$ cat config.mk
export PLATFORM = ihp-sg13g2
export DESIGN_NAME = rsa_ctrl
export DESIGN_NICKNAME = d
export VERILOG_FILES = /design/src/rtl/rsa_pkg.sv /design/src/rtl/rsa_rd_pipe.sv /design/src/rtl/rsa_ctrl.sv
export SDC_FILE = /design/constraint.sdc
export NUM_CORES = 1
export LEC_CHECK = 0
export BUFFER_PORTS_ARGS = -buffer_cell sg13g2_buf_2
export CAP_MARGIN = 0
export CELL_PAD_IN_SITES_DETAIL_PLACEMENT = 1
export CELL_PAD_IN_SITES_GLOBAL_PLACEMENT = 2
export CORE_UTILIZATION = 29
export CTS_CLUSTER_SIZE = 5
export DETAILED_ROUTE_END_ITERATION = 8
export PLACE_DENSITY = 0.75
export SLEW_MARGIN = 25
export SYNTH_ARGS = -nofsm -noshare
export SYNTH_HDL_FRONTEND = slang
export SYNTH_SLANG_ARGS = --single-unit
$ cat constraint.sdc
create_clock -name clk -period 1.2 [get_ports clk]
set_clock_uncertainty 0.1 [all_clocks]
set_input_delay 0.24 -clock clk [delete_from_list [all_inputs] [get_ports clk]]
set_output_delay 0.24 -clock clk [all_outputs]
set_load 0.01 [all_outputs]
$ cat src/rtl/rsa_pkg.sv
// Shared definitions for the systolic-array sequencer: state encoding, default geometry, width helpers.
// Latency: none (package only).
// Backpressure: none (package only).
//
// Contents:
//   rsa_state_e      - sequencer state encoding
//   DEF_*            - default array geometry and timing
//   DEF_*_WORDS      - derived word counts for the default geometry
//   cnt_width()      - counter width for a given maximum count
//   max_int()        - integer max, usable in constant expressions
package rsa_pkg;

    localparam int DEF_X       = 3;
    localparam int DEF_N       = 4;
    localparam int DEF_Y       = 3;
    localparam int DEF_IN_LEN  = 8;
    localparam int DEF_OUT_LEN = 8;
    localparam int DEF_CAL_CYC = 12;
    localparam int DEF_RD_LAT  = 2;

    localparam int DEF_X_WORDS   = DEF_X * DEF_N;
    localparam int DEF_Y_WORDS   = DEF_Y * DEF_N;
    localparam int DEF_OUT_WORDS = DEF_X * DEF_Y;

    typedef enum logic [2:0] {
        ST_IDLE   = 3'd0,
        ST_LOAD_X = 3'd1,
        ST_LOAD_Y = 3'd2,
        ST_START  = 3'd3,
        ST_CALC   = 3'd4,
        ST_DRAIN  = 3'd5,
        ST_FLUSH  = 3'd6
    } rsa_state_e;

    function automatic int max_int(input int a, input int b);
        return (a > b) ? a : b;
    endfunction

    // Width able to hold every value 0..max_cnt.
    function automatic int cnt_width(input int max_cnt);
        return (max_cnt < 1) ? 1 : $clog2(max_cnt + 1);
    endfunction

endpackage

$ cat src/rtl/rsa_rd_pipe.sv
// Read-latency tracker: delays a read strobe by LAT cycles to mark when array output data is valid.
// Latency: LAT cycles from push_i to vld_o.
// Backpressure: none; one push per cycle is always accepted.
//
// Ports:
//   clk_i, rst_ni  - clock, asynchronous active-low reset
//   push_i         - read strobe issued to the array this cycle
//   vld_o          - data returned by the array is valid this cycle
//   empty_nxt_o    - no strobe will still be in flight next cycle
module rsa_rd_pipe
    import rsa_pkg::*;
#(
    parameter int LAT = DEF_RD_LAT
) (
    input  logic clk_i,
    input  logic rst_ni,
    input  logic push_i,
    output logic vld_o,
    output logic empty_nxt_o
);

    logic [LAT-1:0] sr_q;
    logic [LAT-1:0] sr_d;

    // Bit 0 is the newest strobe, bit LAT-1 the one whose data arrives now.
    always_comb begin
        sr_d    = sr_q << 1;
        sr_d[0] = push_i;
    end

    always_ff @(posedge clk_i or negedge rst_ni) begin
        if (!rst_ni) begin
            sr_q <= '0;
        end else begin
            sr_q <= sr_d;
        end
    end

    assign vld_o       = sr_q[LAT-1];
    assign empty_nxt_o = ~|sr_d;

endmodule

$ cat src/rtl/rsa_ctrl.sv
// Sequencer for one XxY systolic MAC array: load operands, start, wait, drain results, report done.
// Latency: operand strobe 1 cycle after accept; SA_start 1 cycle after last north strobe; results RD_LAT after out_rdy.
// Backpressure: src stalls only via src_val; commands only taken in IDLE; result side has none (sink 1 word/cycle).
//
// Ports:
//   clk, sys_rst_n              - clock, asynchronous active-low reset
//   cmd_val / cmd_rdy           - one matrix-multiply command; cmd_rdy only in IDLE
//   src_val / src_rdy, src_data - operand stream: X*N west words, then Y*N north words
//   Xin_val, Yin_val, in_data   - west / north FIFO write strobes and shared data bus
//   SA_start                    - one-cycle array start pulse
//   out_rdy / out_data          - array result read strobe and returned data
//   res_val / res_data          - result stream, row-major
//   busy, done                  - not-idle flag and end-of-drain pulse
module rsa_ctrl
    import rsa_pkg::*;
#(
    parameter int X       = DEF_X,
    parameter int N       = DEF_N,
    parameter int Y       = DEF_Y,
    parameter int IN_LEN  = DEF_IN_LEN,
    parameter int OUT_LEN = DEF_OUT_LEN,
    parameter int CAL_CYC = DEF_CAL_CYC,
    parameter int RD_LAT  = DEF_RD_LAT
) (
    input  logic               clk,
    input  logic               sys_rst_n,
    input  logic               cmd_val,
    output logic               cmd_rdy,
    input  logic               src_val,
    input  logic [IN_LEN-1:0]  src_data,
    output logic               src_rdy,
    output logic               Xin_val,
    output logic               Yin_val,
    output logic [IN_LEN-1:0]  in_data,
    output logic               SA_start,
    output logic               out_rdy,
    input  logic [OUT_LEN-1:0] out_data,
    output logic               res_val,
    output logic [OUT_LEN-1:0] res_data,
    output logic               busy,
    output logic               done
);

    localparam int X_WORDS   = X * N;
    localparam int Y_WORDS   = Y * N;
    localparam int OUT_WORDS = X * Y;

    // One counter is shared by the load, compute and drain phases.
    localparam int CNT_W = cnt_width(max_int(max_int(X_WORDS, Y_WORDS),
                                             max_int(OUT_WORDS, CAL_CYC)));

    localparam logic [CNT_W-1:0] X_LAST   = CNT_W'(X_WORDS - 1);
    localparam logic [CNT_W-1:0] Y_LAST   = CNT_W'(Y_WORDS - 1);
    localparam logic [CNT_W-1:0] OUT_LAST = CNT_W'(OUT_WORDS - 1);
    localparam logic [CNT_W-1:0] CAL_LAST = CNT_W'(CAL_CYC - 1);

    rsa_state_e         state_q;
    logic [CNT_W-1:0]   cnt_q;
    logic               cmd_rdy_q;
    logic               busy_q;
    logic               src_rdy_q;
    logic               xin_val_q;
    logic               yin_val_q;
    logic [IN_LEN-1:0]  in_data_q;
    logic               sa_start_q;
    logic               out_rdy_q;
    logic               done_q;

    logic               src_acc;
    logic               rd_vld;
    logic               rd_empty_nxt;

    // src_rdy_q is high exactly in LOAD_X and LOAD_Y, so a handshake implies a load state.
    assign src_acc = src_val & src_rdy_q;

    // All control outputs are registered and updated on the transition into the
    // state they belong to, so each output lines up with its state cycle.
    always_ff @(posedge clk or negedge sys_rst_n) begin
        if (!sys_rst_n) begin
            state_q    <= ST_IDLE;
            cnt_q      <= '0;
            cmd_rdy_q  <= 1'b1;
            busy_q     <= 1'b0;
            src_rdy_q  <= 1'b0;
            xin_val_q  <= 1'b0;
            yin_val_q  <= 1'b0;
            in_data_q  <= '0;
            sa_start_q <= 1'b0;
            out_rdy_q  <= 1'b0;
            done_q     <= 1'b0;
        end else begin
            // Strobes and pulses default low; in_data_q holds the last word.
            xin_val_q  <= 1'b0;
            yin_val_q  <= 1'b0;
            sa_start_q <= 1'b0;
            done_q     <= 1'b0;

            case (state_q)
                ST_IDLE: begin
                    if (cmd_val && cmd_rdy_q) begin
                        state_q   <= ST_LOAD_X;
                        cnt_q     <= '0;
                        cmd_rdy_q <= 1'b0;
                        busy_q    <= 1'b1;
                        src_rdy_q <= 1'b1;
                    end
                end

                ST_LOAD_X: begin
                    if (src_acc) begin
                        in_data_q <= src_data;
                        xin_val_q <= 1'b1;
                        if (cnt_q == X_LAST) begin
                            cnt_q   <= '0;
                            state_q <= ST_LOAD_Y;
                        end else begin
                            cnt_q <= cnt_q + 1'b1;
                        end
                    end
                end

                ST_LOAD_Y: begin
                    if (src_acc) begin
                        in_data_q <= src_data;
                        yin_val_q <= 1'b1;
                        if (cnt_q == Y_LAST) begin
                            cnt_q     <= '0;
                            src_rdy_q <= 1'b0;
                            state_q   <= ST_START;
                        end else begin
                            cnt_q <= cnt_q + 1'b1;
                        end
                    end
                end

                // START lasts one cycle; the last north strobe is on the bus during it,
                // so SA_start lands on the following cycle, the first of CALC.
                ST_START: begin
                    sa_start_q <= 1'b1;
                    cnt_q      <= '0;
                    state_q    <= ST_CALC;
                end

                ST_CALC: begin
                    if (cnt_q == CAL_LAST) begin
                        cnt_q     <= '0;
                        out_rdy_q <= 1'b1;
                        state_q   <= ST_DRAIN;
                    end else begin
                        cnt_q <= cnt_q + 1'b1;
                    end
                end

                ST_DRAIN: begin
                    if (cnt_q == OUT_LAST) begin
                        cnt_q     <= '0;
                        out_rdy_q <= 1'b0;
                        state_q   <= ST_FLUSH;
                    end else begin
                        cnt_q <= cnt_q + 1'b1;
                    end
                end

                // done is raised for the cycle right after the last result word,
                // then the block returns to IDLE and can take a new command.
                ST_FLUSH: begin
                    if (done_q) begin
                        state_q   <= ST_IDLE;
                        cmd_rdy_q <= 1'b1;
                        busy_q    <= 1'b0;
                    end else if (rd_empty_nxt) begin
                        done_q <= 1'b1;
                    end
                end

                default: begin
                    state_q   <= ST_IDLE;
                    cnt_q     <= '0;
                    cmd_rdy_q <= 1'b1;
                    busy_q    <= 1'b0;
                    src_rdy_q <= 1'b0;
                    out_rdy_q <= 1'b0;
                end
            endcase
        end
    end

    rsa_rd_pipe #(
        .LAT (RD_LAT)
    ) u_rd_pipe (
        .clk_i       (clk),
        .rst_ni      (sys_rst_n),
        .push_i      (out_rdy_q),
        .vld_o       (rd_vld),
        .empty_nxt_o (rd_empty_nxt)
    );

    assign cmd_rdy  = cmd_rdy_q;
    assign busy     = busy_q;
    assign src_rdy  = src_rdy_q;
    assign Xin_val  = xin_val_q;
    assign Yin_val  = yin_val_q;
    assign in_data  = in_data_q;
    assign SA_start = sa_start_q;
    assign out_rdy  = out_rdy_q;
    assign done     = done_q;
    assign res_val  = rd_vld;
    // The array bus is only meaningful while a read is landing.
    assign res_data = rd_vld ? out_data : '0;

endmodule

$ cat ihp-sg13g2_excerpts/config.mk
# Excerpt of ihp-sg13g2/config.mk
# The design's config.mk overrides what is set with ?=.
export DONT_USE_CELLS += \
sg13g2_lgcp_1 \
sg13g2_sighold \
sg13g2_slgcp_1 \
sg13g2_dfrbp_2
export CORE_MARGIN ?= 17.5
export PLACE_DENSITY ?= 0.65
export MIN_ROUTING_LAYER    ?= Metal2
export MAX_ROUTING_LAYER    ?= Metal5
$ cat ihp-sg13g2_excerpts/tech.lef
# Excerpt of ihp-sg13g2/lef/sg13g2_tech.lef
LAYER Metal2
  TYPE ROUTING ;
  DIRECTION VERTICAL ;
  PITCH 0.48 ;
  WIDTH 0.20 ;
END Metal2
LAYER Metal3
  TYPE ROUTING ;
  DIRECTION HORIZONTAL ;
  PITCH 0.42 ;
  WIDTH 0.20 ;
END Metal3
LAYER Metal4
  TYPE ROUTING ;
  DIRECTION VERTICAL ;
  PITCH 0.48 ;
  WIDTH 0.20 ;
END Metal4
LAYER Metal5
  TYPE ROUTING ;
  DIRECTION HORIZONTAL ;
  PITCH 0.42 ;
  WIDTH 0.20 ;
END Metal5
# Excerpt of ihp-sg13g2/lef/sg13g2_stdcell.lef
SITE CoreSite
  CLASS CORE ;
  SIZE 0.48 BY 3.78 ;
END CoreSite
$ cat ihp-sg13g2_excerpts/setRC.tcl
# Excerpt of ihp-sg13g2/setRC.tcl
# kohm/um and pF/um, for estimates until the routed wires are extracted.
set_layer_rc -layer Metal2 -resistance 2.53519E-03 -capacitance 1.69121E-04
set_layer_rc -layer Metal3 -resistance 1.54329E-03 -capacitance 1.82832E-04
set_layer_rc -layer Metal4 -resistance 6.31424E-04 -capacitance 1.66454E-04
set_layer_rc -layer Metal5 -resistance 6.84051E-04 -capacitance 8.57431E-05
set_wire_rc -signal -resistance 2.07259E-03 -capacitance 1.73072E-04
set_wire_rc -clock -resistance 2.48603E-03 -capacitance 1.44812E-04
$ cat ihp-sg13g2_excerpts/cells.lib
/* An excerpt, not the whole library; the values are those that the flow read. Cells: for some kinds
   of gate, the type with the most total area after synthesis (run 1). Some cells of the worst setup
   path after layout (run 1) are included. Some of that path's arcs have their delay table, with
   only the index points near the path's slews and loads. Of an arc's conditions, only those that
   set its delay on the path are kept. Other cells, attributes and tables are omitted. */
/* ihp-sg13g2/lib/sg13g2_stdcell_typ_1p20V_25C.lib */
library (sg13g2_stdcell_typ_1p20V_25C) {
  delay_model : table_lookup;
  capacitive_load_unit (1,pf);
  leakage_power_unit : "1pW";
  time_unit : "1ns";
  voltage_unit : "1V";
  nom_temperature : 25;
  nom_voltage : 1.2;
  operating_conditions (sg13g2_stdcell_typ_1p20V_25C) {
    process : 1;
    temperature : 25;
    voltage : 1.2;
  }
  lu_table_template (TIMING_DELAY_7x7ds1) {
    variable_1 : input_net_transition;
    variable_2 : total_output_net_capacitance;
  }
  cell (sg13g2_a221oi_1) {
    area : 14.5152;
    pin (Y) {
      direction : "output";
      function : "!((A1*A2)+(B1*B2)+C1)";
      timing () {
        related_pin : "B1";
        timing_sense : negative_unate;
        timing_type : combinational;
        when : "(A1 * !A2 * B2 * !C1)";
        cell_rise (TIMING_DELAY_7x7ds1) {
          index_1 ("0.0186, 0.0966, 0.174");
          index_2 ("0.001, 0.0234");
          values ( \
            "0.0954356, 0.296232", \
            "0.122105, 0.32595", \
            "0.141586, 0.351917" \
          );
        }
      }
      timing () {
        related_pin : "C1";
        timing_sense : negative_unate;
        timing_type : combinational;
        when : "(A1 * !A2 * !B1 * !B2)";
        cell_fall (TIMING_DELAY_7x7ds1) {
          index_1 ("0.0966, 0.174");
          index_2 ("0.001, 0.0234");
          values ( \
            "0.0502378, 0.123184", \
            "0.0638506, 0.158274" \
          );
        }
      }
    }
    pin (A1) {
      direction : "input";
      capacitance : 0.00296655;
    }
    pin (A2) {
      direction : "input";
      capacitance : 0.00300247;
    }
    pin (B1) {
      direction : "input";
      capacitance : 0.00292453;
    }
    pin (B2) {
      direction : "input";
      capacitance : 0.00302059;
    }
    pin (C1) {
      direction : "input";
      capacitance : 0.0028559;
    }
  }
  cell (sg13g2_and2_1) {
    area : 9.072;
    cell_leakage_power : 137.61;
    pin (X) {
      direction : "output";
      function : "(A*B)";
    }
    pin (A) {
      direction : "input";
      capacitance : 0.00254256;
    }
    pin (B) {
      direction : "input";
      capacitance : 0.00253612;
    }
  }
  cell (sg13g2_buf_2) {
    area : 9.072;
    pin (X) {
      direction : "output";
      function : "A";
      timing () {
        related_pin : "A";
        timing_sense : positive_unate;
        timing_type : combinational;
        cell_fall (TIMING_DELAY_7x7ds1) {
          index_1 ("0.0186, 0.0966");
          index_2 ("0.001, 0.0468, 0.078");
          values ( \
            "0.0610477, 0.122568, 0.157706", \
            "0.0973287, 0.160149, 0.195372" \
          );
        }
      }
    }
    pin (A) {
      direction : "input";
      capacitance : 0.00261926;
    }
  }
  cell (sg13g2_dfrbpq_1) {
    area : 48.9888;
    cell_leakage_power : 510.516;
    pin (Q) {
      direction : "output";
      function : "IQ";
      timing () {
        related_pin : "CLK";
        timing_sense : non_unate;
        timing_type : rising_edge;
        cell_fall (TIMING_DELAY_7x7ds1) {
          index_1 ("0.0186, 0.0966, 0.174");
          index_2 ("0.0234, 0.039");
          values ( \
            "0.209118, 0.243731", \
            "0.246853, 0.281603", \
            "0.272107, 0.306819" \
          );
        }
      }
    }
    pin (CLK) {
      direction : "input";
      capacitance : 0.00276968;
    }
    pin (D) {
      direction : "input";
      capacitance : 0.00141962;
    }
    pin (RESET_B) {
      direction : "input";
      capacitance : 0.00508666;
    }
    ff (IQ,IQN) {
      clear : "RESET_B'";
      clocked_on : "CLK";
      next_state : "D";
    }
  }
  cell (sg13g2_mux2_1) {
    area : 18.144;
    cell_leakage_power : 246.339;
    pin (X) {
      direction : "output";
      function : "(!S*A0)+(S*A1)";
    }
    pin (A0) {
      direction : "input";
      capacitance : 0.00278055;
    }
    pin (A1) {
      direction : "input";
      capacitance : 0.00288461;
    }
    pin (S) {
      direction : "input";
      capacitance : 0.00505031;
    }
  }
  cell (sg13g2_nand2b_2) {
    area : 14.5152;
    pin (Y) {
      direction : "output";
      function : "!(!A_N*B)";
      timing () {
        related_pin : "A_N";
        timing_sense : positive_unate;
        timing_type : combinational;
        cell_fall (TIMING_DELAY_7x7ds1) {
          index_1 ("0.0186, 0.0966");
          index_2 ("0.001, 0.0468, 0.078");
          values ( \
            "0.0842136, 0.188233, 0.254974", \
            "0.122387, 0.226631, 0.293458" \
          );
        }
      }
    }
    pin (A_N) {
      direction : "input";
      capacitance : 0.00219968;
    }
    pin (B) {
      direction : "input";
      capacitance : 0.00561566;
    }
  }
  cell (sg13g2_o21ai_1) {
    area : 9.072;
    cell_leakage_power : 126.64;
    pin (Y) {
      direction : "output";
      function : "!((A1+A2)*B1)";
      timing () {
        related_pin : "A1";
        timing_sense : negative_unate;
        timing_type : combinational;
        cell_rise (TIMING_DELAY_7x7ds1) {
          index_1 ("0.0186, 0.0966");
          index_2 ("0.001, 0.0234, 0.039");
          values ( \
            "0.0668415, 0.223627, 0.330984", \
            "0.0953483, 0.256032, 0.363672" \
          );
        }
      }
    }
    pin (A1) {
      direction : "input";
      capacitance : 0.00337155;
    }
    pin (A2) {
      direction : "input";
      capacitance : 0.0033406;
    }
    pin (B1) {
      direction : "input";
      capacitance : 0.00320963;
    }
  }
}
# [Word-level counts from Yosys, hierarchy flattened]
# Cells that the tools add are included.
[word_totals] regBits=25 inputBits=20 output_inout_bits=25 word_cells=82
[classes] addsub=1 n_eq_ne=17 n_mux=34 bitwise=5 n_reduce_logical=13
[ops] op="2-to-1 mux 3 bit" n=8
[ops] op="case mux 3 bit (7 select lines)" n=1
[ops] op="case mux 4 bit (5 select lines)" n=1
[ops] op="2-to-1 mux 4 bit" n=4
[ops] op="inequality test 2 bit (second input constant)" n=8
[ops] op="2-to-1 mux 1 bit" n=15
[ops] op="OR reduction 5 bit" n=3
[ops] op="case mux 1 bit (3 select lines)" n=4
[ops] op="equality test 3 bit (second input constant)" n=3
[ops] op="AND reduction 3 bit" n=3
[ops] op="equality test 4 bit (second input constant)" n=2
[ops] op="2-to-1 mux 8 bit" n=1
[ops] op="AND reduction 8 bit" n=1
[ops] op="equality test 3 x 2 -> 1 bit (second input constant)" n=2
[ops] op="adder 4 x 1 -> 4 bit (second input constant)" n=1
[ops] op="inverter 1 bit" n=4
[ops] op="AND reduction 4 bit" n=1
[ops] op="OR reduction 2 bit" n=2
[ops] op="equality test 3 x 1 -> 1 bit (second input constant)" n=1
[ops] op="logical NOT 3 bit" n=1
[ops] op="inequality test 2 x 1 -> 1 bit (second input constant)" n=1
[ops] op="AND reduction 2 bit" n=1
[ops] op="AND 1 bit" n=1
[ops] op="logical AND 1 bit" n=1

# [Logic depth before layout (Yosys ltp)]
# Gate-level depths: netlist (run 1).
[logic_depth] word_depth=4 ltp_mapped=6 mapped_depth_nobuf=5

# [By module]
# A second synthesis (run 1) with hierarchy kept.
[unflattened] hier_cells=138 area_unflattened_um2=2356.9
[by_module_without_submodules] mod="rsa_ctrl" instances=1 cells_per_inst=135 area_each_um2=2248.0 seq_area_each_um2=1126.7
[by_module_without_submodules] mod="rsa_rd_pipe" instances=1 cells_per_inst=3 area_each_um2=108.9 seq_area_each_um2=98.0

# [Worst setup path after synthesis (run 1)]
# OpenSTA, ideal clock, no wires.
[synth_path] path_type="reg-to-reg" start="register cnt_q[3]" end="register cnt_q[3]" setup_ns=0.119 t_arrival_ns=0.891 t_required_ns=0.981 path_slack_ns=0.090 path_stages_with_launch=6 path_buffers=0 synth_period_minus_slack_ns=1.110 path_cell_list="dfrbpq_1 -> nor2b_2 -> nand3b_1 -> a221oi_1 -> o21ai_1 -> a21o_1"
[synth_via] elab_chain_cells=4 elab_cells_between_ends=7 classes_between="add/sub: 1; eq/ne: 2; mux: 4"
[synth_rtl] item="from (decl)" line="rsa_ctrl.sv:58" text="logic [CNT_W-1:0] cnt_q;"
[synth_rtl] item="from (signal assigned)" line="rsa_ctrl.sv:117" text="cnt_q <= cnt_q + 1'b1;"
[synth_rtl] item="from (signal assigned)" line="rsa_ctrl.sv:131" text="cnt_q <= cnt_q + 1'b1;"
[synth_rtl] item="from (signal assigned)" line="rsa_ctrl.sv:150" text="cnt_q <= cnt_q + 1'b1;"
[synth_rtl] item="adder 4 x 1 -> 4 bit or equality test 4 bit (tied branches)"
[synth_rtl] item="2-to-1 mux 4 bit" line="rsa_ctrl.sv:113, rsa_ctrl.sv:126, rsa_ctrl.sv:145"
[synth_rtl] item="2-to-1 mux 4 bit" line="rsa_ctrl.sv:110" text="if (src_acc) begin"
[synth_rtl] item="case mux 4 bit (5 select lines) (*)" line="rsa_ctrl.sv:98" text="case (state_q)"
# Mark *: on every way between the ends. The rest lies on a longest branch, timed or not. The select of a mux whose other input is x is not followed.
# A chain may end at the register's enable or synchronous reset.

# [Worst setup path in the final report (run 1)]
[layout_path] start="register state_q[1]" end="register cnt_q[3]"
[layout_via] elab_chain_cells=4 elab_cells_between_ends=12 classes_between="eq/ne: 7; mux: 1; bitwise: 1; reduce/logical: 3"
[layout_rtl] item="from (decl)" line="rsa_ctrl.sv:57" text="rsa_state_e state_q;"
[layout_rtl] item="from (signal assigned)" line="rsa_ctrl.sv:80" text="state_q <= ST_IDLE;"
[layout_rtl] item="from (signal assigned)" line="rsa_ctrl.sv:101" text="state_q <= ST_LOAD_X;"
[layout_rtl] item="from (signal assigned)" line="rsa_ctrl.sv:115" text="state_q <= ST_LOAD_Y;"
[layout_rtl] item="equality test 3 x 2 -> 1 bit or equality test 3 x 1 -> 1 bit (tied branches)" line="rsa_ctrl.sv:98"
[layout_rtl] item="OR reduction 2 bit (no line)"
[layout_rtl] item="inequality test 2 x 1 -> 1 bit (no line)"
[layout_rtl] item="AND reduction 3 bit (no line)"
# Parallel ways exist; a longest one is shown, timed or not.

# [The excerpt's cells in the synthesized netlist (run 1)]
[synth_cells_by_type] cell="dfrbpq_1" n=25 total_area_um2=1224.7
[synth_cells_by_type] cell="mux2_1" n=10 total_area_um2=181.4
[synth_cells_by_type] cell="o21ai_1" n=14 total_area_um2=127.0
[synth_cells_by_type] cell="and2_1" n=12 total_area_um2=108.9
[synth_cells_by_type] cell="a221oi_1" n=3 total_area_um2=43.5
[synth_cells_by_type] cell="buf_2" n=3 total_area_um2=27.2
[synth_cells_by_type] cell="types not in the excerpt (19)" n=72 total_area_um2=645.8
[synth_cells_by_type] cell="all cells" n=139 total_area_um2=2358.6

# [Slew, load and delay along the final worst setup path (run 1)]
# Loads are pin plus wire capacitance. Wire resistance can move a delay away from a plain table lookup.
[layout_launch] path_type="reg-to-reg" launch_clk_at_ns=0.2045
[layout_path_arcs] cell="dfrbpq_1" arc="CLK->Q" edges="rise->fall" input_wire_delay_ns=0.0000 input_transition_ns=0.0545 fanout=7 load_pF=0.0268 arc_delay_ns=0.2339 out_arrival_ns=0.4384
[layout_path_arcs] cell="nand2b_2" arc="A_N->Y" edges="fall->fall" input_wire_delay_ns=0.0001 input_transition_ns=0.0877 fanout=3 load_pF=0.0145 arc_delay_ns=0.1487 out_arrival_ns=0.5873
[layout_path_arcs] cell="a221oi_1" arc="B1->Y" edges="fall->rise" input_wire_delay_ns=0.0002 input_transition_ns=0.0634 fanout=1 load_pF=0.0042 arc_delay_ns=0.1394 out_arrival_ns=0.7269
[layout_path_arcs] cell="a221oi_1" arc="C1->Y" edges="rise->fall" input_wire_delay_ns=0.0000 input_transition_ns=0.1219 fanout=1 load_pF=0.0038 arc_delay_ns=0.0645 out_arrival_ns=0.7914
[layout_path_arcs] cell="buf_2" arc="A->X" edges="fall->fall" input_wire_delay_ns=0.0000 input_transition_ns=0.0731 fanout=4 load_pF=0.0199 arc_delay_ns=0.1119 out_arrival_ns=0.9034
[layout_path_arcs] cell="o21ai_1" arc="A1->Y" edges="fall->rise" input_wire_delay_ns=0.0004 input_transition_ns=0.0434 fanout=1 load_pF=0.0035 arc_delay_ns=0.0936 out_arrival_ns=0.9974
[layout_path_arcs] cell="a21o_1" arc="A2->X" edges="rise->rise" input_wire_delay_ns=0.0000 input_transition_ns=0.0731 fanout=1 load_pF=0.0035 arc_delay_ns=0.1157 out_arrival_ns=1.1131
[layout_path_end] t_arrival_ns=1.1132 t_required_ns=1.1938 path_slack_ns=0.0807

==> results of run 1 <==
-- Yosys cell counts --
library cell | count | area (sq um)
a21o_1 | 4 | 50.8
a21oi_1 | 7 | 63.5
a21oi_2 | 1 | 14.5
a221oi_1 | 3 | 43.5
a22oi_1 | 3 | 32.5
and2_1 | 12 | 109
and3_1 | 2 | 25.4
buf_1 | 2 | 14.5
buf_2 | 3 | 27.2
dfrbpq_1 | 25 | 1220
inv_1 | 4 | 21.8
inv_4 | 1 | 10.9
mux2_1 | 10 | 181
nand2_1 | 13 | 94.3
nand2b_1 | 8 | 72.6
nand3_1 | 2 | 18.1
nand3b_1 | 2 | 25.4
nand4_1 | 2 | 21.8
nor2_1 | 13 | 94.3
nor2b_1 | 3 | 27.2
nor2b_2 | 1 | 12.7
nor3_1 | 1 | 9.07
nor4_1 | 2 | 21.8
o21ai_1 | 14 | 127
xnor2_1 | 1 | 14.5
-- timing repair --
| item | 4_1_cts | 5_1_grt |
|---|---|---|
| gates resized for setup | 0 | 7 |
| setup buffers | 0 | 1 |
| setup endpoints to repair | 0 | 12 |
-- final timing paths --
kind                                endpoint  cells after the start
max                                 cnt_q[3]                      6
max in group asynchronous         in_data[2]                      2
min                        u_rd_pipe.sr_q[1]                      0
min in group asynchronous         state_q[0]                      1
min reg2reg                u_rd_pipe.sr_q[1]                      0
max reg2reg                         cnt_q[3]                      6
-- kinds of logic (layout without fill, tap and decap cells) --
family          count (synthesis)  count (layout)  share of synthesized area (%)
xor+xnor                        1               1                          0.615
compound gates                 32              32                           14.1
mux                            10              10                           7.69
simple gates                   61              61                           22.5
flops                          25              25                           51.9
buf+inv                        10              90                           3.15
-- registers in the layout (all words and copies together), names as in the netlist --
name	count
SA_start	1
in_data	8
Yin_val	1
out_rdy	1
u_rd_pipe.sr_q	2
cmd_rdy	1
state_q	3
done	1
Xin_val	1
cnt_q	4
src_rdy	1
busy	1
-- power by group through the flow --
stage | clock [W] | combinational, W | sequential [W]
2_1_floorplan | 0 | 0.000000994 | 0.00111
3_3_place_gp | 0 | 0.0000360 | 0.00111
3_5_place_dp | 0 | 0.0000373 | 0.00111
4_1_cts | 0.000383 | 0.0000375 | 0.00110
5_1_grt | 0.000415 | 0.0000400 | 0.00109
6_report | 0.000366 | 0.0000366 | 0.00110
-- per-layer routing --
metal	GRT usage, %	up-vias
Metal5	0	-
Metal4	0	0
Metal3	8.77	10
Metal2	12.5	577
Metal1	-	667
-- critical path: cells and delay by family (launching register included) --
family	cells	cell delay [ns]
compound gates	4	0.41
flops	1	0.23
simple gates	1	0.15
buf+inv	1	0.11
-- cell type report --
| type | count | area [sq um] |
|---|---|---|
| fillers | 578 | 4720 |
| repair buffers | 77 | 666 |
| flip-flops and latches | 25 | 1230 |
| clock inverters | 3 | 16.3 |
| inverters | 5 | 32.7 |
| clock buffers | 5 | 72.6 |
| multi-input cells | 104 | 1070 |
-- metrics by stage --
stage                     cells  hold slack (ns)
after floorplan             139           0.0928
after global placement      210            0.101
after detailed placement    210            0.102
after CTS                   218            0.118
after global routing        219            0.109
final                       219            0.114
==> summary.log, run 1 <==
INFO  timing         tightest_slew=0.234ns
INFO  route          metal3_routed_length=2.77mm
INFO  power          power.internal=0.00128W
INFO  power          sw_frac_of_total=14.7%
INFO  route          post-route-drc-count=0
INFO  finish         mostFrequentLayoutCells=buf_2 (50), buf_1 (26), dfrbpq_1 (22)
INFO  finish         layout_cell_share_with_drive_strength_beyond_1=29.2%
INFO  cts            clkSinkCount=25
INFO  setup_path     path_common_cell=a221oi_1
INFO  worst_hold_path path_type_of_the_worst_min_delay_path=flop to flop
INFO  cts            cts_root_buffer=buf_4
INFO  placed_design  place_hpwl=4.54mm
INFO  floorplan      core_area=7800squm
INFO  cts            clk_path_buf_depth=2
INFO  finish         mostFrequentLayoutCell=buf_2
INFO  route          detailedRoute.firstPassIterationCount=4
INFO  timing         report.final.slew_viol_count=0
INFO  setup_path     cell_with_the_largest_stage_delay_on_the_worst_path=dfrbpq_1
INFO  power          ir_worst_vdd=0.00246V
INFO  cts            post_cts_hold_buffer_count=0
INFO  power          design_power_total=0.00150W
INFO  setup_path     worstPathCellList=nand2b_2, a221oi_1, a221oi_1, buf_2, o21ai_1, a21o_1
INFO  timing         report.final.setup_viol=0
INFO  timing         relSlewSlack=90.7%
INFO  setup_path     worstPathRequired=1.19ns
INFO  route          detail_route.wirelength.metal2=2.87mm
INFO  cts            worstSkewPairLatency=0.20ns
INFO  flow_run       cap_viol_max_count=0
INFO  logic_synthesis yosysSeqAreaShare=51.9%
INFO  timing         fanout_violations=0
INFO  setup_path     crit_path_start_kind=flop
INFO  global_route   gr-total-overflow=0
INFO  finish         final_core_utilization=39.5%
INFO  cts            clock_tree.htree_level_count=2
INFO  setup_path     worst_path_largest_cell_delay=0.23ns
INFO  route          post_drt_wl_per_cell=25.9um
INFO  cts            clk_transition_reported_paths=0.05ns
INFO  power          power.density=486nW/um^2
INFO  route          dr_total_vias=1254
INFO  finish         nets=238
INFO  timing         rsz0062_at_grt=no
INFO  floorplan      die_area=15700squm
INFO  timing         total_negative_setup_slacks=0ns
INFO  floorplan      die_width=125um
INFO  setup_path     worst-endpoint-arrival=1.11ns
INFO  timing         fin_crit_sh=93.3%
INFO  global_route   maximum_number_of_pins_on_one_net_before_global_route_repair=9
INFO  placed_design  gp_congestion=0.479
INFO  setup_path     r2r_slack=0.08ns
INFO  placed_design  port-buffer-count=44
INFO  route          routed_wl=5.67mm
INFO  setup_path     critical_path_endpoint_category=flop
INFO  placed_design  postPlaceCellArea=2970squm
INFO  logic_synthesis synth.avg_cell_area=17.0squm
INFO  route          post_drt_via_cell_ratio=5.73
INFO  global_route   via_count_of_the_first_global_routing_pass=1323
INFO  global_route   antenna_found_initial=0
INFO  logic_synthesis synth.ff_latch_count=25
INFO  power          power_frac_seq=73.2%
INFO  logic_synthesis synth.distinct_cells=25
INFO  power          combinationalPowerShare=2.4%
INFO  route          drt_iter0_drc=69
INFO  setup_path     worstReg2RegStart=state_q[1]
INFO  timing         highest_attainable_clock_frequency=893MHz
INFO  timing         clock_period_minus_worst_slack=1.12ns
INFO  timing         layout_setup_ws=0.0807ns
INFO  logic_synthesis syn-num-nets=159
INFO  worst_hold_path hold_path_startpoint=u_rd_pipe.sr_q[0]
INFO  global_route   grt_pass1_wl=8.82mm
INFO  route          maxUsedRoutingLayer=Metal4
INFO  global_route   track_usage=5.20%
INFO  status         status=complete, no violations
INFO  finish         area_delta_synth_final=30.8%
INFO  cts            numCtsBuffers=5
INFO  route          routed_wl_metal4=31um
INFO  floorplan      rows=23
INFO  logic_synthesis syn_inst=139
INFO  floorplan      well_tap_count=0
INFO  placed_design  place_worst_setup_slack=-0.0197ns
INFO  floorplan      ioPinCount=45
INFO  timing         timing.final.hold_violations=0
INFO  floorplan      die_span_y=125um
INFO  route          antenna_left=0
INFO  logic_synthesis syn_area=2360squm
INFO  finish         diodes=0
INFO  power          leakage=289nW
INFO  setup_path     path_class=flop to flop
INFO  setup_path     timing.critical_path.fanout_max=7
INFO  power          clockPowerShare=24.4%
INFO  finish         stdcell_area=3090squm
INFO  floorplan      start_util=30.2%
INFO  cts            cts_tree=built
INFO  power          netSwitchingPower=0.000221W
INFO  setup_path     cp-startpoint=state_q[1]
INFO  logic_synthesis synth_warnings=1
No activity file was read; power rests on OpenSTA's default activity.
==> inputs of run 2 (changes only) <==
Settings changed: CELL_PAD_IN_SITES_DETAIL_PLACEMENT 1 to unset, CELL_PAD_IN_SITES_GLOBAL_PLACEMENT 2 to unset, CORE_UTILIZATION 29 to 40, PLACE_DENSITY 0.75 to 0.68.
==> run 2 against run 1 <==
  * Cell count did not move
  * Die area fell by 20%
  * Clock-buffer cell count did not move
  * Critical path depth did not move
  * Global-route usage rose by 0.73 points
  * Non-clock buffer count did not move
  * Flip-flop and latch count did not move
  * Clock power fell by 6.3%
  * Combinational power fell by 2%
  * Largest power group unchanged
==> summary.log, run 2 (synthesis gave the netlist of run 1 again) <==
INFO  status         status=complete, no violations
INFO  timing         report.final.setup_viol=0
INFO  placed_design  placedCellCount=210
INFO  finish         fin_cells=219
INFO  route          detailedRoute.firstPassIterationCount=4
INFO  floorplan      core_area=5480squm
INFO  global_route   track_usage=5.93%
INFO  placed_design  port-buffer-count=44
INFO  cts            clock_tree.htree_level_count=2
INFO  global_route   maximum_number_of_pins_on_one_net_before_global_route_repair=9
INFO  global_route   grt_pass1_wl=8.21mm
INFO  finish         final_core_utilization=56.1%
INFO  floorplan      rows=19
INFO  route          post-route-drc-count=0
INFO  timing         report.final.slew_viol_count=0
INFO  setup_path     cpLargestDelayFamily=simple AND/OR/NAND/NOR gates
INFO  route          post_drt_wl_per_cell=23.4um
INFO  setup_path     worstPathBufferInverterCount=1
INFO  timing         relSlewSlack=92.8%
INFO  route          post_drt_via_cell_ratio=5.74
INFO  route          detail_route.wirelength.metal2=2.76mm
INFO  setup_path     worstPathCellList=nor2b_2, nand3b_1, a221oi_1, buf_2, nand4_1, o21ai_1
INFO  route          drt_iter0_drc=79
INFO  timing         timing.final.hold_violations=0
INFO  finish         diodes=0
INFO  power          leakage=167nW
INFO  cts            post_cts_hold_buffer_count=0
INFO  floorplan      start_util=43.0%
INFO  cts            cts_root_buffer=buf_4
INFO  setup_path     worst_path_largest_cell_delay=0.19ns
INFO  cts            numCtsBuffers=5
INFO  placed_design  place_hpwl=4.22mm
INFO  timing         fanout_violations=0
INFO  setup_path     cell_with_the_largest_stage_delay_on_the_worst_path=dfrbpq_1
INFO  finish         area_delta_synth_final=30.3%
INFO  setup_path     critical_path_endpoint_category=flop
INFO  setup_path     timing.critical_path.fanout_max=4
INFO  route          dr_total_vias=1257
INFO  route          routed_wl=5.12mm
INFO  finish         layout_cell_share_with_drive_strength_beyond_1=27.4%
INFO  floorplan      die_area=12500squm
INFO  cts            clk_transition_reported_paths=0.05ns
INFO  timing         fin_crit_sh=95.0%
INFO  timing         clock_period_minus_worst_slack=1.14ns
INFO  floorplan      die_span_y=112um
INFO  cts            clk_path_buf_depth=2
INFO  finish         filler_cell_count=313
INFO  setup_path     crit_path_start_kind=flop
INFO  global_route   via_count_of_the_first_global_routing_pass=1284
INFO  floorplan      ioPinCount=45
INFO  floorplan      die_width=112um
INFO  worst_hold_path path_type_of_the_worst_min_delay_path=flop to flop
INFO  setup_path     r2r_slack=0.06ns
INFO  finish         nets=238
INFO  finish         regArea=1230squm
INFO  power          power.density=480nW/um^2
INFO  global_route   gr-total-overflow=0
INFO  power          ir_worst_vdd=0.00600V
INFO  route          routed_wl_metal4=128um
INFO  finish         mostFrequentLayoutCell=buf_2
INFO  route          metal3_routed_length=2.23mm
INFO  finish         mostFrequentLayoutCells=buf_2 (50), buf_1 (26), dfrbpq_1 (24)
INFO  cts            clkSinkCount=25
INFO  cts            worstSkewPairLatency=0.19ns
INFO  placed_design  gp_congestion=0.509
INFO  timing         highest_attainable_clock_frequency=877MHz
INFO  floorplan      well_tap_count=0
INFO  setup_path     worst-endpoint-arrival=1.10ns
INFO  route          antenna_left=0
INFO  global_route   antenna_found_initial=0
INFO  flow_run       cap_viol_max_count=0
INFO  finish         largest_reg_flops=8
INFO  timing         rsz0062_at_grt=yes
INFO  cts            cts_tree=built
INFO  route          maxUsedRoutingLayer=Metal4
INFO  finish         multi_input_comb_area=1060squm
INFO  setup_path     path_class=flop to flop
INFO  timing         tightest_slew=0.180ns
INFO  setup_path     worstPathRequired=1.16ns
run 2: cell count changes in the layout (fill, tap and decap cells not counted):
cell and change:
nor2_2 -1, dfrbpq_2 -2, dfrbpq_1 +2, nand2b_1 +1, nor2_1 +1, nand2b_2 -1
run 2: layout make-up:
| cell class | count | area share (%) |
|---|---|---|
| multi-input cells | 104 | 34.5 |
| inverters | 5 | 1.06 |
| repair buffers | 77 | 21.7 |
| clock buffers | 5 | 2.36 |
| clock inverters | 3 | 0.531 |
| flip-flops and latches | 25 | 39.9 |
run 2: metal layers:
layer / up-vias / GRT usage [%]
Metal4: 0 / 0
Metal3: 38 / 8.50
Metal2: 561 / 16.2
Metal1: 658 / -
Metal5: - / 0
run 2: power by group:
| part | internal (W) | switching, W |
|---|---|---|
| Sequential | 0.00110 | 0 |
| Clock | 0.000162 | 0.000182 |
| Combinational | 0.0000187 | 0.0000170 |
| Total | 0.00128 | 0.000199 |
run 2: path summary, 6_finish.rpt:
path,startpoint,end,depth (start not counted)
max,cnt_q[3],state_q[0],6
max in group asynchronous,sys_rst_n,u_rd_pipe.sr_q[1],2
min in group asynchronous,sys_rst_n,src_rdy,1
min reg2reg,u_rd_pipe.sr_q[0],u_rd_pipe.sr_q[1],0
max reg2reg,cnt_q[3],state_q[0],6
min,u_rd_pipe.sr_q[0],u_rd_pipe.sr_q[1],0
run 2: timing repair:
item                       in CTS  in global routing
resized for setup               0                  3
setup endpoints to repair       0                 16
setup buffers                   0                  1
run 2: through the flow:
step	hold WS, ns	instance area (sq um)	power (W)	setup slack, ns	TNS (ns)
finish	0.111	3070	0.00148	0.0599	0
global route	0.121	3070	0.00153	-0.0376	-0.0765
CTS	0.112	3060	0.00149	0.0314	0
detailed placement	0.0992	2970	0.00115	0.0136	0
global placement	0.0981	2970	0.00115	0.0390	0
floorplan	0.0928	2360	0.00111	0.0900	0
==> inputs of run 3 (changes only) <==
Clock period 1.2 ns to 1.02 ns, I/O delays scaled along.
==> run 3 against run 2 <==
  * The run now ends with setup timing unresolved
  * Sequential share of layout area fell by 2.8 points
  * Hold slack got worse by 0.0095 ns
  * Fmax is 0.74% lower
  * Power is 18% higher
  * Die area did not move
  * Non-clock buffer count grew 17
  * Via count is 8.0% higher
  * Critical path depth rose by 1
  * Largest power group unchanged
  * Highest routed layer unchanged
==> summary.log, run 3 (synthesis gave the netlist of run 1 again) <==
INFO  route          detail_route.wirelength.metal2=3.06mm
INFO  placed_design  place_hpwl=4.41mm
INFO  power          ir_worst_vdd=0.00535V
INFO  timing         highest_attainable_clock_frequency=871MHz
INFO  timing         total_negative_setup_slacks=-0.857ns
INFO  route          drt_iter0_drc=57
INFO  placed_design  gp_congestion=0.483
INFO  global_route   via_count_of_the_first_global_routing_pass=1390
INFO  finish         mostFrequentLayoutCells=buf_2 (53), buf_1 (36), dfrbpq_1 (20)
INFO  timing         rsz0062_at_grt=yes
INFO  timing         clock_period_minus_worst_slack=1.15ns
INFO  cts            numCtsBuffers=5
INFO  worst_hold_path path_type_of_the_worst_min_delay_path=input port to flop
INFO  route          dr_total_vias=1357
INFO  timing         report.final.slew_viol_count=0
INFO  flow_run       cap_viol_max_count=0
INFO  finish         nets=255
INFO  setup_path     worst-endpoint-arrival=1.14ns
INFO  route          detailedRoute.firstPassIterationCount=6
INFO  placed_design  port-buffer-count=44
INFO  route          post-route-drc-count=0
INFO  timing         tightest_slew=0.185ns
INFO  global_route   antenna_found_initial=0
INFO  finish         filler_cell_count=276
INFO  global_route   gr-total-overflow=0
INFO  timing         relSlewSlack=92.6%
INFO  route          metal3_routed_length=2.27mm
INFO  cts            post_cts_hold_buffer_count=0
INFO  setup_path     crit_path_start_kind=flop
INFO  cts            worstSkewPairLatency=0.20ns
INFO  power          combinationalPowerShare=2.7%
INFO  setup_path     timing.critical_path.fanout_max=5
INFO  floorplan      core_area=5480squm
INFO  floorplan      rows=19
INFO  setup_path     worstPathRequired=1.01ns
INFO  route          antenna_left=0
INFO  timing         fin_crit_sh=113%
INFO  global_route   maximum_number_of_pins_on_one_net_before_global_route_repair=9
INFO  cts            cts_root_buffer=buf_4
INFO  timing         hold_ws=0.102ns
INFO  cts            clk_transition_reported_paths=0.06ns
INFO  finish         final_core_utilization=60.6%
INFO  status         failed_checks=setup timing
INFO  power          power.density=525nW/um^2
INFO  power          power.internal=0.00151W
INFO  power          clockPowerShare=23.3%
INFO  global_route   track_usage=6.45%
INFO  cts            cts_tree=built
INFO  global_route   grt_pass1_wl=8.82mm
INFO  timing         timing.final.hold_violations=0
INFO  finish         layout_cell_share_with_drive_strength_beyond_1=35.6%
INFO  route          routed_wl=5.53mm
INFO  finish         largest_reg_flops=8
INFO  finish         mostFrequentLayoutCell=buf_2
INFO  cts            clkSinkCount=25
INFO  floorplan      start_util=43.0%
INFO  timing         fanout_violations=0
INFO  finish         multi_input_comb_area=1120squm
INFO  finish         diodes=0
INFO  floorplan      ioPinCount=45
INFO  power          leakage=159nW
INFO  route          post_drt_via_cell_ratio=5.75
INFO  power          power_frac_seq=74.1%
INFO  status         status=complete, but fails checks
INFO  power          sw_frac_of_total=13.6%
INFO  setup_path     path_class=flop to flop
INFO  route          routed_wl_metal4=191um
INFO  floorplan      die_span_y=112um
INFO  timing         report.final.setup_viol=15
INFO  timing         layout_setup_ws=-0.129ns
INFO  floorplan      die_area=12500squm
INFO  cts            clock_tree.htree_level_count=2
INFO  floorplan      die_width=112um
INFO  finish         area_delta_synth_final=40.9%
INFO  cts            clk_path_buf_depth=2
INFO  floorplan      well_tap_count=0
INFO  finish         regArea=1230squm
INFO  setup_path     critical_path_endpoint_category=flop
INFO  power          netSwitchingPower=0.000238W
INFO  route          post_drt_wl_per_cell=23.4um
==> run 3: what timing repair did <==
item	4_1_cts	5_1_grt
setup buffers	4	3
pin swaps	3	6
setup endpoints to repair	23	23
resized for setup	12	11
==> run 3: layout make-up <==
class,count,share of cell area (%)
inverters,5,1.20
repair buffers,94,25.3
clock inverters,3,0.491
multi-input cells,104,33.7
clock buffers,5,2.18
flip-flops and latches,25,37.1
==> run 3: per-layer routing <==
layer	GRT usage (%)	up-vias	share of wire, %
Metal1	-	696	-
Metal2	17.2	625	55
Metal3	9.58	36	41
Metal4	0	0	3.5
Metal5	0	-	0
==> run 3: final timing paths <==
kind / slack, ns / cells after the start / start / end
max: -0.13 / 7 / cnt_q[3] / cnt_q[3]
min: 0.10 / 2 / src_data[2] / in_data[2]
max reg2reg: -0.13 / 7 / cnt_q[3] / cnt_q[3]
min reg2reg: 0.11 / 0 / u_rd_pipe.sr_q[0] / u_rd_pipe.sr_q[1]
max in group asynchronous: 0.48 / 2 / sys_rst_n / in_data[6]
min in group asynchronous: 0.14 / 1 / sys_rst_n / src_rdy
==> run 3: power by group through the flow <==
| stage | Sequential [W] | Clock (W) | Combinational (W) |
|---|---|---|---|
| after floorplan | 0.00131 | 0 | 0.00000137 |
| after global placement | 0.00131 | 0 | 0.0000429 |
| after detailed placement | 0.00131 | 0 | 0.0000457 |
| after CTS | 0.00129 | 0.000425 | 0.0000464 |
| after global routing | 0.00129 | 0.000469 | 0.0000503 |
| final | 0.00129 | 0.000406 | 0.0000465 |
==> run 3: critical path: stages, from the launching register on <==
cell,delay [ns]
dfrbpq_1,0.19
nor2b_2,0.14
nand3b_1,0.12
a221oi_1,0.15
buf_2,0.13
buf_1,0.08
nor2b_1,0.03
a21o_1,0.10
==> run 3: per-stage QoR <==
stage / power (W) / std cells / worst slack, ns / area, sq um
5_1_grt: 0.00181 / 236 / -0.215 / 3320
6_report: 0.00174 / 236 / -0.129 / 3320
4_1_cts: 0.00176 / 233 / -0.0847 / 3240
3_3_place_gp: 0.00135 / 221 / -0.0688 / 3080
3_5_place_dp: 0.00136 / 221 / -0.149 / 3080
2_1_floorplan: 0.00131 / 139 / -0.0463 / 2390
